### config.mk
export PLATFORM = ihp-sg13g2
export DESIGN_NAME = updn_counter_mod
export DESIGN_NICKNAME = d
export VERILOG_FILES = /design/src/rtl/updn_counter_mod.sv
export SDC_FILE = /design/constraint.sdc
export NUM_CORES = 1
export LEC_CHECK = 0
export BUFFER_PORTS_ARGS = -buffer_cell sg13g2_buf_2
export CAP_MARGIN = 10
export CORE_AREA = 24 24 87 90
export DETAILED_ROUTE_END_ITERATION = 6
export DIE_AREA = 0 0 111 114
export GPL_ROUTABILITY_DRIVEN = 0
export GPL_TIMING_DRIVEN = 0
export PLACE_DENSITY_LB_ADDON = 0.3
export SLEW_MARGIN = 5
export SYNTH_ARGS = -nofsm -noshare
export SYNTH_HDL_FRONTEND = slang
export SYNTH_SLANG_ARGS = --single-unit
### constraint.sdc
create_clock -name clk -period 1.8 [get_ports clk]
set_clock_uncertainty 0.05 [all_clocks]
set_input_delay 0.09 -clock clk [delete_from_list [all_inputs] [get_ports clk]]
set_output_delay 0.09 -clock clk [all_outputs]
set_load 0.02 [all_outputs]
### src/rtl/updn_counter_mod.sv
// ---------------------------------------------------------------------------
// updn_counter_mod
//   Parametrised up/down counter with count enable, parallel load, synchronous
//   clear, wrap/saturate mode, a terminal-event pulse and sticky
//   overflow/underflow flags. Count range is 0..MAX_VAL.
//
// Parameters
//   WIDTH       counter width in bits (1..32)
//   MAX_VAL     highest legal count, 0 < MAX_VAL <= 2^WIDTH-1
//   SAT_DEFAULT reset value of the mode register (0 = wrap, 1 = saturate)
//
// Ports
//   clk       in   rising-edge clock
//   rst       in   asynchronous active-high reset
//   clr       in   synchronous clear of count, tc and sticky flags
//   en        in   count enable
//   d         in   direction: 1 = up, 0 = down
//   load      in   synchronous parallel load strobe
//   load_val  in   value to load (clamped to MAX_VAL)
//   mode_wr   in   write strobe for the mode register
//   mode_sat  in   mode written on mode_wr: 1 = saturate, 0 = wrap
//   q         out  current count (registered)
//   at_max    out  q == MAX_VAL (combinational)
//   at_min    out  q == 0 (combinational)
//   tc        out  one-cycle registered pulse per terminal event
//   ovf       out  sticky: up-count attempted at MAX_VAL
//   udf       out  sticky: down-count attempted at 0
//
// Control semantics: there is no valid/ready handshake. Every strobe
// (clr, load, en, mode_wr) is sampled on each rising edge with priority
// rst > clr > load > en; mode_wr acts independently of that chain and the
// written mode only governs counting from the following edge onwards.
// ---------------------------------------------------------------------------
module updn_counter_mod #(
  parameter int unsigned WIDTH       = 3,
  parameter int unsigned MAX_VAL     = 7,
  parameter bit          SAT_DEFAULT = 1'b0
) (
  input  logic             clk,
  input  logic             rst,
  input  logic             clr,
  input  logic             en,
  input  logic             d,
  input  logic             load,
  input  logic [WIDTH-1:0] load_val,
  input  logic             mode_wr,
  input  logic             mode_sat,
  output logic [WIDTH-1:0] q,
  output logic             at_max,
  output logic             at_min,
  output logic             tc,
  output logic             ovf,
  output logic             udf
);

  localparam logic [WIDTH-1:0] MAX_Q  = WIDTH'(MAX_VAL);
  localparam logic [WIDTH-1:0] ZERO_Q = '0;

  // Internal mode register: 1 = saturate, 0 = wrap.
  logic sat_mode;

  assign at_max = (q == MAX_Q);
  assign at_min = (q == ZERO_Q);

  always_ff @(posedge clk or posedge rst) begin
    if (rst) begin
      q        <= ZERO_Q;
      tc       <= 1'b0;
      ovf      <= 1'b0;
      udf      <= 1'b0;
      sat_mode <= SAT_DEFAULT;
    end else begin
      // The count path below reads the pre-edge sat_mode, so a write on
      // this edge only affects the next one.
      if (mode_wr) begin
        sat_mode <= mode_sat;
      end

      if (clr) begin
        q   <= ZERO_Q;
        tc  <= 1'b0;
        ovf <= 1'b0;
        udf <= 1'b0;
      end else if (load) begin
        // Out-of-range load values clamp so q never leaves 0..MAX_VAL.
        q  <= (load_val > MAX_Q) ? MAX_Q : load_val;
        tc <= 1'b0;
      end else if (en) begin
        if (d) begin
          if (q < MAX_Q) begin
            q  <= q + 1'b1;
            tc <= 1'b0;
          end else begin
            // Terminal event at the top: wrap to 0 or hold.
            q   <= sat_mode ? q : ZERO_Q;
            tc  <= 1'b1;
            ovf <= 1'b1;
          end
        end else begin
          if (q > ZERO_Q) begin
            q  <= q - 1'b1;
            tc <= 1'b0;
          end else begin
            // Terminal event at the bottom: wrap to MAX_VAL or hold.
            q   <= sat_mode ? q : MAX_Q;
            tc  <= 1'b1;
            udf <= 1'b1;
          end
        end
      end else begin
        tc <= 1'b0;
      end
    end
  end

endmodule

* Yosys cells after proc, flatten, opt, wreduce, memory -nomap -nowiden
Index checks and enable logic that the tools add are counted.
Cells by class: add/sub/neg operators 2, multipliers 0, div/mod/pow operators 0, magnitude comparators 2, equality and inequality tests 7, shift-type cells 0, mux-type cells 24, bitwise logic cells 0, reduce and logical (&&, ||, !) cells 7
Operators by type and width (number):
- $mux 3 | 8
- $mux 1 | 16
- $ne 5x4->1 const B | 2
- $ne 2x2->1 const B | 4
- $reduce_and 4->1 | 2
- $reduce_bool 2->1 | 2
- $add 3x1->3 const B | 1
- $eq 3x3->1 const B | 1
- $gt 3x1->1 const B | 1
- $logic_not 3->1 | 1
- $lt 3x3->1 const B | 1
- $reduce_and 3->1 | 1
- $reduce_bool 3->1 | 1
- $sub 3x1->3 const B | 1
Storage, ports and cells: flip-flop bits (word level) 7, bits in latches 0, bits in writable memories 0, bits in read-only memories 0, output and inout port bits 8, memories 0

* Depth between registers and ports, before layout
Gate-level depths: netlist (run 1).
depth in word-level cells 6, mapped depth 5, depth with buffers taken out 4

* Worst setup path before layout (run 1)
No wires, ideal clock.
path kind register to register, start point register q[0], end point register tc, library setup time 0.139 ns, data arrival time 0.718 ns, required time 1.611 ns, slack 0.893 ns, cell stages (with the launch flop) 5, path buffers 1, period minus slack after synthesis 0.907 ns, path through dfrbpq_1 -> buf_8 -> and3_1 -> a21oi_1 -> nor4_1
Between the ends: longest elaborated chain between the ends 6, elaborated cells on any way between the ends 8, classes of those cells order compare: 2; mux: 6
Ends and longest elaborated chain:
- start, declared | line 48 | output logic [WIDTH-1:0] q,
- start signal, assigned | line 86 | q <= (load_val > MAX_Q) ? MAX_Q : load_val;
- start signal, assigned | line 91 | q <= q + 1'b1;
- start signal, assigned | line 95 | q <= sat_mode ? q : ZERO_Q;
- $gt 3x1->1 or $lt 3x3->1 (tied branches) | line 100, 90
- $mux 1, on equally long branches | line 100, 90
- $mux 1 * | line 89 | if (d) begin
- $mux 1 * | line 88 | end else if (en) begin
- $mux 1 * | line 84 | end else if (load) begin
- $mux 1 * | line 79 | if (clr) begin
- end signal, assigned | line 81 | tc <= 1'b0;
- end signal, assigned | line 87 | tc <= 1'b0;
- end signal, assigned | line 92 | tc <= 1'b0;
- end, declared | line 51 | output logic tc,
Every way passes the cells marked *; elsewhere a longest branch is shown, timed or not. A chain may end at the register's enable or synchronous reset.

* Worst setup path after layout (run 1)
start point register q[0], end point register q[2]
Between the ends: longest elaborated chain between the ends 6, elaborated cells on any way between the ends 13, classes of those cells add/sub: 2; order compare: 2; eq/ne: 2; mux: 6; reduce/logical: 1
Ends and longest elaborated chain:
- $sub 3x1->3 (tied with other cells) | line 101 | q <= q - 1'b1;
- $mux 3, on equally long branches | line 100, 90
- $mux 3 | line 89
- $mux 3 | line 88
- $mux 3 | line 84
- $mux 3 | line 79
Parallel ways exist; a longest one is shown, timed or not. The select of a mux whose other input is x is not followed.

==> results of run 1 <==
==> stage by stage <==
stage	total power, uW	setup slack (ns)	utilization	cell area [um^2]
6_report	371	0.734	0.285	1080
2_1_floorplan	273	0.893	-	860
3_5_place_dp	304	0.741	0.276	1050
4_1_cts	374	0.727	0.285	1080
5_1_grt	389	0.651	0.285	1080
3_3_place_gp	298	0.896	0.267	1010
==> critical path: stages, from the launching register on <==
cell,delay [ns]
sg13g2_dfrbpq_1,0.23
sg13g2_buf_8,0.10
sg13g2_buf_1,0.16
sg13g2_and3_1,0.20
sg13g2_a22oi_1,0.09
sg13g2_nand3_1,0.06
sg13g2_nand3_1,0.06
==> cell usage in the layout (no fill, tap or decap), types with 2 or more instances in the layout <==
cell type        count
sg13g2_a21oi_1       5
sg13g2_a22oi_1       2
sg13g2_and3_1        2
sg13g2_buf_1         5
sg13g2_buf_2        20
sg13g2_dfrbpq_1      7
sg13g2_inv_1         5
sg13g2_nand2_1       3
sg13g2_nand3_1       6
sg13g2_nor2_1        4
sg13g2_nor2b_1       4
sg13g2_nor3_1        5
sg13g2_nor4_1        2
sg13g2_o21ai_1       5
==> cell families (layout without fill, tap and decap cells) <==
kind of cell,count (synthesis),in the layout
muxes,1,1
and+or+nand+nor,29,29
xor gates and xnor gates,1,1
DFF,7,7
AOI/OAI and AO/OA,12,12
buffers and inverters,6,32
==> layout make-up <==
class | instances | area, um^2 | area share
plain buffers | 2 | 68.9 | 0.0637
clock buffers | 3 | 27.2 | 0.0251
multi-input cells | 43 | 426 | 0.394
clock inverters | 1 | 5.44 | 0.00503
inverters | 4 | 21.8 | 0.0201
repair buffers | 22 | 191 | 0.176
flip-flops and latches | 7 | 343 | 0.317
==> flip-flops by register name (all words and copies together) (netlist names) <==
name / count
sat_mode: 1
ovf: 1
tc: 1
q: 3
udf: 1
==> layer usage <==
layer	wire, um	up-vias	track usage
Metal1	-	257	-
Metal2	1020	210	0.0598
Metal3	1080	9	0.0435
Metal4	38	0	0
Metal5	0	-	0
==> report_power, final <==
group	switching [uW]	internal [uW]	total [uW]
clock	35.7	34.5	70.4
sequential	5.75	220	226
combinational	40.1	34.2	74.3
total	81.6	289	371
==> path summary, 6_finish.rpt <==
check / start / endpoint / slack, ns / cells after the start
worst min-delay path: load_val[0] / q[0]$_DFFE_PP0P_ / 0.05 / 3
worst min register to register: ovf$_DFFE_PP0P_ / ovf$_DFFE_PP0P_ / 0.24 / 2
min in group asynchronous: rst / q[2]$_DFFE_PP0P_ / 0.23 / 2
max in group asynchronous: rst / ovf$_DFFE_PP0P_ / 1.44 / 2
worst max-delay path: q[0]$_DFFE_PP0P_ / q[2]$_DFFE_PP0P_ / 0.73 / 6
worst max register to register: q[0]$_DFFE_PP0P_ / q[2]$_DFFE_PP0P_ / 0.73 / 6
==> results, run 1 <==
- The worst path arrival time is ~1.1 ns.
- The compound-cell area share of the yosys netlist is 0.131.
- The initial cell density of the core is 0.226.
- The post-synthesis instance area is around 860 um^2.
- From bottom edge to top edge, the die measures 114 um.
- The number of rows in the core area is 16.
- The number of global-route vias before repair is 540.
- The number of H-tree levels is 1.
- For the final routed database, the setup TNS stands at 0 ns.
- For this run, the total global-route usage over all layers was measured as 0.0253.
- Of the total synthesized cell area, the portion taken by XOR and XNOR cells is 0.0169.
- Synthesis instantiated 19 different standard cells from the library.
- The sequential share of the synthesized area is 0.399.
- After detailed routing, the number of remaining DRC violations is 0.
- The post-layout minimum cycle time is 1.07 ns.
- From left edge to right edge, the die measures ~110 um.
- The post-cts repair resize count is 0.
- The number of max-cap violations is 0.
- On the final layout, the worst hold slack is about 0.053 ns.
- The routed layout has 476 vias.
- Across the placement rows, the number of tap cells is 0.
- Of the post-synthesis cell area, the part taken by muxes is 0.0211.
- IR analysis of the VDD net gives a maximum drop of roughly 4.2 mV.
- For this design the top-level I/O count stands at 19.
- By area, the combinational part of the netlist is dominated by simple AND/OR/NAND/NOR gates.
- The initial antenna violation count is 0.
- The leakage dissipation is ~0.17 uW.
- For this run, the number of Yosys warnings is 1.
- The net count after synthesis is 67.
- Dividing the detail-routed wire length by the instance count gives 26.1 um.
- The final layout net count is 94.
- The growth of design area from synthesis to finish is 25.9%.
- The worst hold path belongs to the class in2reg.
- The floorplan step defined a die boundary enclosing around 13000 um^2.
- The first global-routing pass estimated between 3000 and 4000 um of wire.
- The clock tree from TritonCTS is done.
- The worst setup path is captured at a register.
- The ratio of total power to cell area is ~340 nW/um^2.
- In this run, post-CTS hold repair placed 0 buffers.
- Static timing analysis puts the maximum clock frequency at 0.938 GHz.
- The clock net in this run drives a total of 7 sinks.
- The diode insertion count for antenna repair is 0.
- In this run, the number of DRC markers left after iteration 0 of detailed routing was 34.
- The main flop type after synthesis is sg13g2_dfrbpq_1.
- Clock tree synthesis selected as its root buffer the cell sg13g2_buf_2.
- Once detailed placement completed, the half-perimeter wirelength came to roughly 1800 um.
- The final max-slew violation count is 0.
- In this run the remaining antenna-violating nets after routing total 0.
- The flow ran to the end, and the final reports show no timing, DRC or antenna violations.
- The clock-pin slew reported for the worst setup and hold paths after clock tree synthesis is ~0.050 ns.
- For the worst setup path, the data required time is roughly 1.8 ns.
- The biggest area contributor in the post-synthesis netlist is sg13g2_dfrbpq_1.
- The fraction of layout cells with a size suffix above 1 is 0.293.
- The number of flip-flops and latches in the synthesized netlist is 7.
- The commonest cells after synthesis are sg13g2_dfrbpq_1 (7), sg13g2_nand3_1 (6), sg13g2_a21oi_1 (5), sg13g2_nor3_1 (5), sg13g2_o21ai_1 (5).
- After detailed placement, the design holds a cell count of 78.
- In this run the tool buffered the top-level ports with 17 buffer cells.
- In the routed layout, each cell is associated on average with a via count of 5.80.
- Dividing the final minimum period by the clock period gives 0.592.
- The tightest slew margin relative to the limit is 0.926.
- The number of buffers added by the clock tree synthesis step is 3.
- After detailed routing, the total wire length is between 2000 and 2500 um.
- Setup violations remaining at the end of the flow were counted as 0.
- The slew at the pin with the worst max-slew slack is about 0.18 ns.
- STA classifies the critical path startpoint as a register.
- The final cell count without fillers is 82.
- No sink is reached through more buffers than the 2 on the longest clock path.
- The share of synthesized area in the top cell type comes to 0.399.
- Ranked by total cell area, the synthesized netlist is headed by sg13g2_dfrbpq_1 (40%), sg13g2_nand3_1 (6.3%), sg13g2_a21oi_1 (5.3%).
- The max-fanout violation count is 0.
- Entering global routing, the biggest net connects 9 pins.
- The largest fanout on the critical path is 8.
- The layout has 280 filler cells.
- Setup repair after global routing left no endpoint under its margin.
- The mean cell area of the mapped netlist is ~15 um^2.
- Clock latency on the worst-skew pair, taken at its later pin, is ~0.15 ns.
- Among all cell types in the netlist, the one instantiated most often is sg13g2_dfrbpq_1.
- The detailed-routing iteration count for the pre-antenna-repair pass is 4.
- The critical path class is reg2reg.
- The core region is approximately 3800 um^2.
- Post-CTS timing repair inserted 0 buffers for setup.
- After global routing the overflow that remains totals 0.
- Synthesis produced 56 cells.
- Of the total synthesized cell area, the portion taken by AND, OR, NAND and NOR gates is 0.327.
- The final hold violation count is 0.
Note: power is estimated with default switching activity, not from simulation.
==> run 2: changes to the inputs <==
--- a/config.mk
+++ b/config.mk
@@ -5,6 +5,7 @@
 export SDC_FILE = /design/constraint.sdc
 export NUM_CORES = 1
 export LEC_CHECK = 0
+export ABC_AREA = 1
 export BUFFER_PORTS_ARGS = -buffer_cell sg13g2_buf_2
 export CAP_MARGIN = 10
 export CORE_AREA = 24 24 87 90
==> constraint.sdc (replaced) <==
create_clock -name clk -period 1.1 [get_ports clk]
set_clock_uncertainty 0.05 [all_clocks]
set_input_delay 0.055 -clock clk [delete_from_list [all_inputs] [get_ports clk]]
set_output_delay 0.055 -clock clk [all_outputs]
set_load 0.02 [all_outputs]
==> run 2 against run 1 <==
Final cell count fell by 2.4%. Global-route usage fell by 0.39 points. Sequential power rose by 69%. Register-to-register slack got worse by 0.58 ns. Via count fell by 13%. Synthesized cell count rose by 1.8%. Highest routed layer unchanged.
==> results, run 2 <==
- The cell at the root of the clock tree is sg13g2_buf_2 (unchanged).
- The critical path launch point type is a register (unchanged).
- The reg-to-reg critical path endpoint is q[2]$_DFFE_PP0P_ (unchanged).
- The reg-to-reg setup timing slack is 0.16 ns (was 0.73 ns).
- The fraction of layout cells with a size suffix above 1 is 0.388 (was 0.293).
- Cell types occupying the most area after synthesis: sg13g2_dfrbpq_1 (43%), sg13g2_nand2_1 (12%), sg13g2_nand3_1 (11%) (was sg13g2_dfrbpq_1 (40%), sg13g2_nand3_1 (6.3%), sg13g2_a21oi_1 (5.3%)).
- The slew at the pin with the worst max-slew slack is 0.186 ns (was 0.185 ns).
- The sum of net half-perimeters after detailed placement is 1500 um (was 1800 um).
- The element type at the critical path end was a register (unchanged).
- The initial antenna violation count came to 0 (unchanged).
- The detailed-routing iteration count for the pre-antenna-repair pass is 2 (was 4).
- The post-layout minimum cycle time is 0.943 ns (was 1.07 ns).
- The die height came to 114 um (unchanged).
- The net count after synthesis was 68 (was 67).
- The max-fanout violation count is 0 (unchanged).
- The final hold violation count is 0 (unchanged).
- The register with the most flip-flops is q (unchanged).
- The total internal power is 470 uW (was 289 uW).
- The switching power summed over all nets came to 140 uW (was 81.6 uW).
- The number of setup violations in the final report is 0 (unchanged).
- The violation count after the first detailed-route iteration was 26 (was 34).
- The flip-flop count of the largest register after layout came to 3 (unchanged).
- The clock tree from TritonCTS is done (unchanged).
- The launch point of the worst reg-to-reg path is q[2]$_DFFE_PP0P_ (was q[0]$_DFFE_PP0P_).
- The ratio of total power to cell area is 608 nW/um^2 (was 342 nW/um^2).
- The number of H-tree levels was 1 (unchanged).
- The number of sinks handled by clock tree synthesis is 7 (unchanged).
- The clock-pin slew reported for the worst setup and hold paths after clock tree synthesis is 0.05 ns (about the same).
- The sequential share of the synthesized area is 0.434 (was 0.399).
- The vias per cell is 5.19 (was 5.80).
- The fill cell total of the finished layout is 282 (was 280).
- Run status: completed (unchanged).
- The routed wirelength normalized by instance count is 22.2 um (was 26.1 um).
- The post-synthesis instance area is 789 um^2 (was 860 um^2).
- The setup fix buffers added after clock tree synthesis was 0 (unchanged).
- The main flop type after synthesis is sg13g2_dfrbpq_1 (unchanged).
- The final max-slew violation count was 0 (unchanged).
- The most frequently used cell type in the post-synthesis netlist is sg13g2_nand2_1 (was sg13g2_dfrbpq_1).
- The I/O pin count is 19 (unchanged).
- The initial cell density of the core is 0.208 (was 0.226).
- The combinational share of power was 0.186 (was 0.201).
- The maximum vdd ir drop is 2.52 mV (was 4.22 mV).
- The cell count of the worst reg-to-reg path was 9 (was 6).
- The end of the critical path was q[2]$_DFFE_PP0P_ (unchanged).
- The largest net degree at the start of global routing is 9 (unchanged).
- The number of max-cap violations is 0 (unchanged).
- The count of buffers from port buffering is 18 (was 17).
- The number of global-route vias before repair came to 476 (was 540).
- The worst path arrival time came to 0.93 ns (was 1.05 ns).
- The utilization after layout was 0.263 (was 0.285).
- The total die area is 12700 um^2 (unchanged).
- The worst hold-check path type is in2reg (unchanged).
- The overall fraction of global-route tracks in use is 0.0214 (was 0.0253).
- The post-cts repair resize count was 0 (unchanged).
- Commonest cells after routing, fill and taps aside: sg13g2_buf_2 (21), sg13g2_nand2_1 (13), sg13g2_nand3_1 (10) (was sg13g2_buf_2 (20), sg13g2_dfrbpq_1 (7), sg13g2_nand3_1 (6)).
- The remaining design rule violation count is 0 (unchanged).
- The count of yosys warnings during synthesis came to 1 (unchanged).
- The number of flip-flops and latches in the synthesized netlist is 7 (unchanged).
- The number of buffers added by the clock tree synthesis step was 3 (unchanged).
- The total vias in the final route is 415 (was 476).
- The total routed wirelength is 1780 um (was 2140 um).
- The deepest clock path buffer count is 2 (unchanged).
- Commonest cells in the synthesized netlist: sg13g2_nand2_1 (13), sg13g2_nand3_1 (10), sg13g2_inv_1 (8) (was sg13g2_dfrbpq_1 (7), sg13g2_nand3_1 (6), sg13g2_a21oi_1 (5), sg13g2_nor3_1 (5), sg13g2_o21ai_1 (5)).
- The tightest slew margin relative to the limit was 0.926 (about the same).
- The global-route wire length before repair is 2870 um (was 3430 um).
- The critical path class is reg2reg (unchanged).
- The count of antenna-violating nets left after detailed routing came to 0 (unchanged).
- The largest fanout on the critical path is 5 (was 8).
- The fraction of power spent switching nets was 0.229 (was 0.220).
- The leading cell type in the layout, fill and taps excluded is sg13g2_buf_2 (unchanged).
- The growth of design area from synthesis to finish is 26.9% (was 25.9%).
- The clock latency of the later-clocked register in the worst-skew pair is 0.15 ns (about the same).
- The overflow left after global routing is 0 (unchanged).
- The part of the total power dissipated in sequential elements is 0.628 (was 0.609).
- The diode insertion count for antenna repair is 0 (unchanged).
- The period utilization is 0.858 (was 0.592).
- The multi-input combinational cell area came to 385 um^2 (was 426 um^2).
- The number of distinct library cells after synthesis is 14 (was 19).
- The fraction of post-synthesis cell area in the top cell type by area is 0.434 (was 0.399).
- The worst endpoint required time was 1.09 ns (was 1.78 ns).
- The achievable frequency was 1.06 GHz (was 0.938 GHz).
- The register area came to 343 um^2 (unchanged).
- The mean cell area of the mapped netlist is 13.8 um^2 (was 15.4 um^2).
- The leakage dissipation is 0.177 uW (was 0.171 uW).
- The biggest area consumer among synthesized cells was sg13g2_dfrbpq_1 (unchanged).
- The setup TNS is 0 ns (unchanged).
- The post-synthesis instance total is 57 (was 56).
- The worst min-delay path startpoint is en (was load_val[0]).
- The area of the core region is 3800 um^2 (unchanged).
- The clock network power share is 0.187 (was 0.190).
- The tap cell count was 0 (unchanged).
- The number of rows in the core area is 16 (unchanged).
- The final layout net count is 92 (was 94).
- The beginning of the critical path is q[2]$_DFFE_PP0P_ (was q[0]$_DFFE_PP0P_).
- The floorplan die width is 111 um (unchanged).
- RSZ-0062 raised after global routing: no (unchanged).
==> run 2: changes by cell type after synthesis, moves of 3 or more <==
cell	delta
sg13g2_nand2_1	+10
sg13g2_nor2_2	+3
sg13g2_a21oi_1	-3
sg13g2_nand3_1	+4
sg13g2_nor3_1	-5
sg13g2_nand2_2	+6
sg13g2_nor2_1	-3
sg13g2_inv_1	+4
sg13g2_o21ai_1	-4
sg13g2_nor2b_1	-4
==> run 2: final cells by class <==
cell class / count / area share
inverter: 9 / 0.0616
multi-input combinational: 41 / 0.384
clock buffer: 3 / 0.0272
timing repair buffer: 19 / 0.179
clock inverter: 1 / 0.00543
sequential: 7 / 0.342
==> run 2: per-layer routing <==
metal   GRT usage  wire length, um  vias up
Metal3     0.0401              924        2
Metal2     0.0459              849      178
Metal5          0                0        -
Metal4          0                1        0
Metal1          -                -      235
==> run 2: power groups by stage <==
stage          Clock, uW  Combinational (uW)  Sequential, uW
2_1_floorplan          0                59.7             392
3_3_place_gp           0                 113             387
3_5_place_dp           0                 112             388
4_1_cts              118                 114             383
5_1_grt              129                 129             385
6_report             114                 113             382
==> run 2: stage by stage <==
step / hold WS (ns) / std cells / total power [uW] / cell area, um^2 / worst slack (ns)
2_1_floorplan: 0.0577 / 57 / 451 / 789 / 0.131
3_3_place_gp: 0.160 / 75 / 500 / 953 / 0.162
3_5_place_dp: 0.154 / 75 / 499 / 953 / 0.159
4_1_cts: 0.0354 / 80 / 615 / 1000 / 0.148
5_1_grt: 0.0375 / 80 / 642 / 1000 / 0.0590
6_report: 0.0400 / 80 / 609 / 1000 / 0.157
==> run 2: kinds of logic (layout without fill, tap and decap cells) <==
| logic type | count (synthesis) | in the layout | synth area share |
|---|---|---|---|
| flip-flops | 7 | 7 | 0.434 |
| multiplexers | 1 | 1 | 0.0230 |
| AO/OA/AOI/OAI | 3 | 3 | 0.0345 |
| XOR/XNOR | 1 | 1 | 0.0184 |
| AND/OR/NAND/NOR | 36 | 36 | 0.411 |
| buffers and inverters | 9 | 32 | 0.0782 |
==> run 2: worst min path at each step <==
| stage | end | slack (ns) | cells after the start |
|---|---|---|---|
| 5_1_grt | sat_mode$_DFFE_PP0P_ | 0.04 | 2 |
| 4_1_cts | tc$_DFF_PP0_ | 0.04 | 2 |
| 2_1_floorplan | ovf$_DFFE_PP0P_ | 0.06 | 1 |
| 3_5_place_dp | ovf$_DFFE_PP0P_ | 0.15 | 2 |
| 6_report | tc$_DFF_PP0_ | 0.04 | 2 |
| 3_3_place_gp | ovf$_DFFE_PP0P_ | 0.16 | 2 |
==> run 2: what timing repair did <==
item | in CTS | in global routing
hold buffers | 1 | 0
hold endpoints to repair | 1 | 0
setup endpoints to repair | 0 | 0
==> run 2: worst max-delay path: stages (launching register included) <==
cell,delay [ns]
sg13g2_dfrbpq_1,0.29
sg13g2_inv_8,0.05
sg13g2_nor2_2,0.09
sg13g2_nand2_2,0.06
sg13g2_nand2_2,0.04
sg13g2_nand2_2,0.05
sg13g2_nand2_2,0.06
sg13g2_nand2_2,0.06
sg13g2_nand2_1,0.04
sg13g2_nand2_1,0.04
==> run 3: changes to the inputs <==
--- a/config.mk
+++ b/config.mk
@@ -14,6 +14,7 @@
 export GPL_ROUTABILITY_DRIVEN = 0
 export GPL_TIMING_DRIVEN = 0
 export PLACE_DENSITY_LB_ADDON = 0.3
+export SETUP_SLACK_MARGIN = 0.4
 export SLEW_MARGIN = 5
 export SYNTH_ARGS = -nofsm -noshare
 export SYNTH_HDL_FRONTEND = slang
==> run 3 against run 2 <==
Core utilization up 3.9 points. First-iteration DRC count shrank 15%. Combinational power grew 43%. Sequential share of layout area shrank 4.0 points. Flip-flop and latch count unchanged. Largest power group unchanged.
==> results, run 3 (synthesized netlist as in run 2, its figures left out) <==
- Run status: completed (unchanged).
- The I/O pin count is 19 (unchanged).
- The largest incremental delay on the critical path is 0.21 ns (was 0.29 ns).
- The final hold violation count is 0 (unchanged).
- The minimum setup slack after placement was 0.209 ns (was 0.159 ns).
- The leakage dissipation came to 0.171 uW (was 0.177 uW).
- The fill cell total of the finished layout is 267 (was 282).
- The total chip power was 661 uW (was 609 uW).
- The final layout net count is 101 (was 92).
- The deepest clock path buffer count is 2 (unchanged).
- The worst hold slack is 0.0505 ns (was 0.0400 ns).
- The floorplan die width is 111 um (unchanged).
- The number of rows in the core area is 16 (unchanged).
- The routed wirelength normalized by instance count is 22.4 um (was 22.2 um).
- The standard cell with the maximum stage delay on the critical path was sg13g2_dfrbpq_2 (was sg13g2_dfrbpq_1).
- Commonest cells after routing, fill and taps aside: sg13g2_buf_2 (18), sg13g2_nand2_1 (11), sg13g2_nand3_1 (10) (was sg13g2_buf_2 (21), sg13g2_nand2_1 (13), sg13g2_nand3_1 (10)).
- The tightest slew margin relative to the limit is 0.923 (was 0.926).
- The length of routed Metal4 wiring came to 19 um (was 1 um).
- The diode insertion count for antenna repair is 0 (unchanged).
- The initial antenna violation count was 0 (unchanged).
- The final max-slew violation count is 0 (unchanged).
- The number of H-tree levels is 1 (unchanged).
- Chain of cells forming the critical path: nor2_2 > nand3_1 > nand2_2 > nand2_2 > nand2_2 > nand2_2 > nand2_1 > nand2_1 (was inv_8 > nor2_2 > nand2_2 > nand2_2 > nand2_2 > nand2_2 > nand2_2 > nand2_1 > nand2_1).
- The vias per cell is 5.24 (was 5.19).
- The Metal3 layer wire length in the routed design is 993 um (was 924 um).
- The cell at the root of the clock tree is sg13g2_buf_2 (unchanged).
- The number of max-cap violations is 0 (unchanged).
- The count of antenna-violating nets left after detailed routing was 0 (unchanged).
- The utilization after layout is 0.302 (was 0.263).
- The count of buffers from port buffering is 18 (unchanged).
- The number of buffers added by the clock tree synthesis step came to 3 (unchanged).
- The overflow left after global routing is 0 (unchanged).
- The combined buffer and inverter count along the critical path is 0 (was 1).
- The worst path arrival time is 0.86 ns (was 0.93 ns).
- The violation count after the first detailed-route iteration came to 22 (was 26).
- The element type at the critical path end is a register (unchanged).
- The area of the core region is 3800 um^2 (unchanged).
- The growth of design area from synthesis to finish is 45.7% (was 26.9%).
- The total die area is 12700 um^2 (unchanged).
- The achievable frequency is 1.16 GHz (was 1.06 GHz).
- The worst endpoint required time is 1.09 ns (about the same).
- The critical path class is reg2reg (unchanged).
- The ratio of total power to cell area came to 575 nW/um^2 (was 608 nW/um^2).
- The maximum vdd ir drop came to 0.699 mV (was 2.52 mV).
- The clock tree from TritonCTS is done (unchanged).
- The worst setup slack after layout came to 0.236 ns (was 0.157 ns).
- The number of sinks handled by clock tree synthesis is 7 (unchanged).
- The remaining design rule violation count is 0 (unchanged).
- The Metal2 wire length is 983 um (was 849 um).
- The largest net degree at the start of global routing is 9 (unchanged).
- The total routed wirelength is 2000 um (was 1780 um).
- The period utilization is 0.785 (was 0.858).
- The die height is 114 um (unchanged).
- The fraction of layout cells with a size suffix above 1 came to 0.438 (was 0.388).
- The initial cell density of the core is 0.208 (unchanged).
- The reg-to-reg setup timing slack is 0.24 ns (was 0.16 ns).
- The leading cell type in the layout, fill and taps excluded is sg13g2_buf_2 (unchanged).
- The total vias in the final route is 466 (was 415).
- The multi-input combinational cell area is 396 um^2 (was 385 um^2).
- The register area came to 348 um^2 (was 343 um^2).
- The overall fraction of global-route tracks in use is 0.0234 (was 0.0214).
- The global-route wire length before repair came to 3130 um (was 2870 um).
- The gate family responsible for the most delay along the worst path is simple AND/OR/NAND/NOR gates (unchanged).
- The most common cell type on the critical path is sg13g2_nand2_2 (unchanged).
- The post-layout minimum cycle time is 0.864 ns (was 0.943 ns).
- The clock latency of the later-clocked register in the worst-skew pair is 0.15 ns (about the same).
- The worst hold-check path type is in2reg (unchanged).
- The tap cell count is 0 (unchanged).
- The detailed-routing iteration count for the pre-antenna-repair pass is 4 (was 2).
- The number of global-route vias before repair is 508 (was 476).
- The largest fanout on the critical path is 4 (was 5).
- The max-fanout violation count came to 0 (unchanged).
- The sum of net half-perimeters after detailed placement is 1520 um (was 1500 um).
- The clock-pin slew reported for the worst setup and hold paths after clock tree synthesis came to 0.05 ns (about the same).
- The register with the most flip-flops was q (unchanged).
- The critical path launch point type was a register (unchanged).
- The number of setup violations in the final report came to 0 (unchanged).
- The flip-flop count of the largest register after layout came to 3 (unchanged).
- The slew at the pin with the worst max-slew slack was 0.194 ns (was 0.186 ns).
- The setup TNS came to 0 ns (unchanged).
- RSZ-0062 raised after global routing: yes (was no).
[run 3: layout make-up]
type	count	share of cell area
Multi-Input combinational cell	41	0.344
Sequential cell	7	0.303
Clock inverter	1	0.00473
Clock buffer	3	0.0237
Timing Repair Buffer	28	0.271
Inverter	9	0.0536
[run 3: final timing paths]
kind,to,start,depth (start not counted)
worst max-delay path,q[1]$_DFFE_PP0P_,q[1]$_DFFE_PP0P_,8
worst min-delay path,sat_mode$_DFFE_PP0P_,mode_sat,2
worst max register to register,q[1]$_DFFE_PP0P_,q[1]$_DFFE_PP0P_,8
worst min register to register,ovf$_DFFE_PP0P_,ovf$_DFFE_PP0P_,2
max in group asynchronous,sat_mode$_DFFE_PP0P_,rst,2
min in group asynchronous,q[1]$_DFFE_PP0P_,rst,2
[run 3: routing by layer]
metal   up-vias  share of wire  global-route usage
Metal2      204           0.49              0.0524
Metal3        8           0.50              0.0423
Metal5        -              0                   0
Metal4        0         0.0095                   0
Metal1      254              -                   -
[run 3: report_power, final]
part	internal (uW)	switching, uW
Sequential	368	13.5
Combinational	82.4	79.8
Clock	56.6	60.4
[run 3: what timing repair did]
item,CTS,global route
hold endpoints to repair,2,0
gates resized for setup,1,8
hold buffers,1,0
pin swaps,2,5
setup buffers,8,1
setup endpoints to repair,8,11
[run 3: through the flow]
stage,std cells,instance area (um^2)
final,89,1150
after CTS,88,1070
after detailed placement,75,962
after global routing,89,1150
after global placement,75,962
after floorplan,57,798
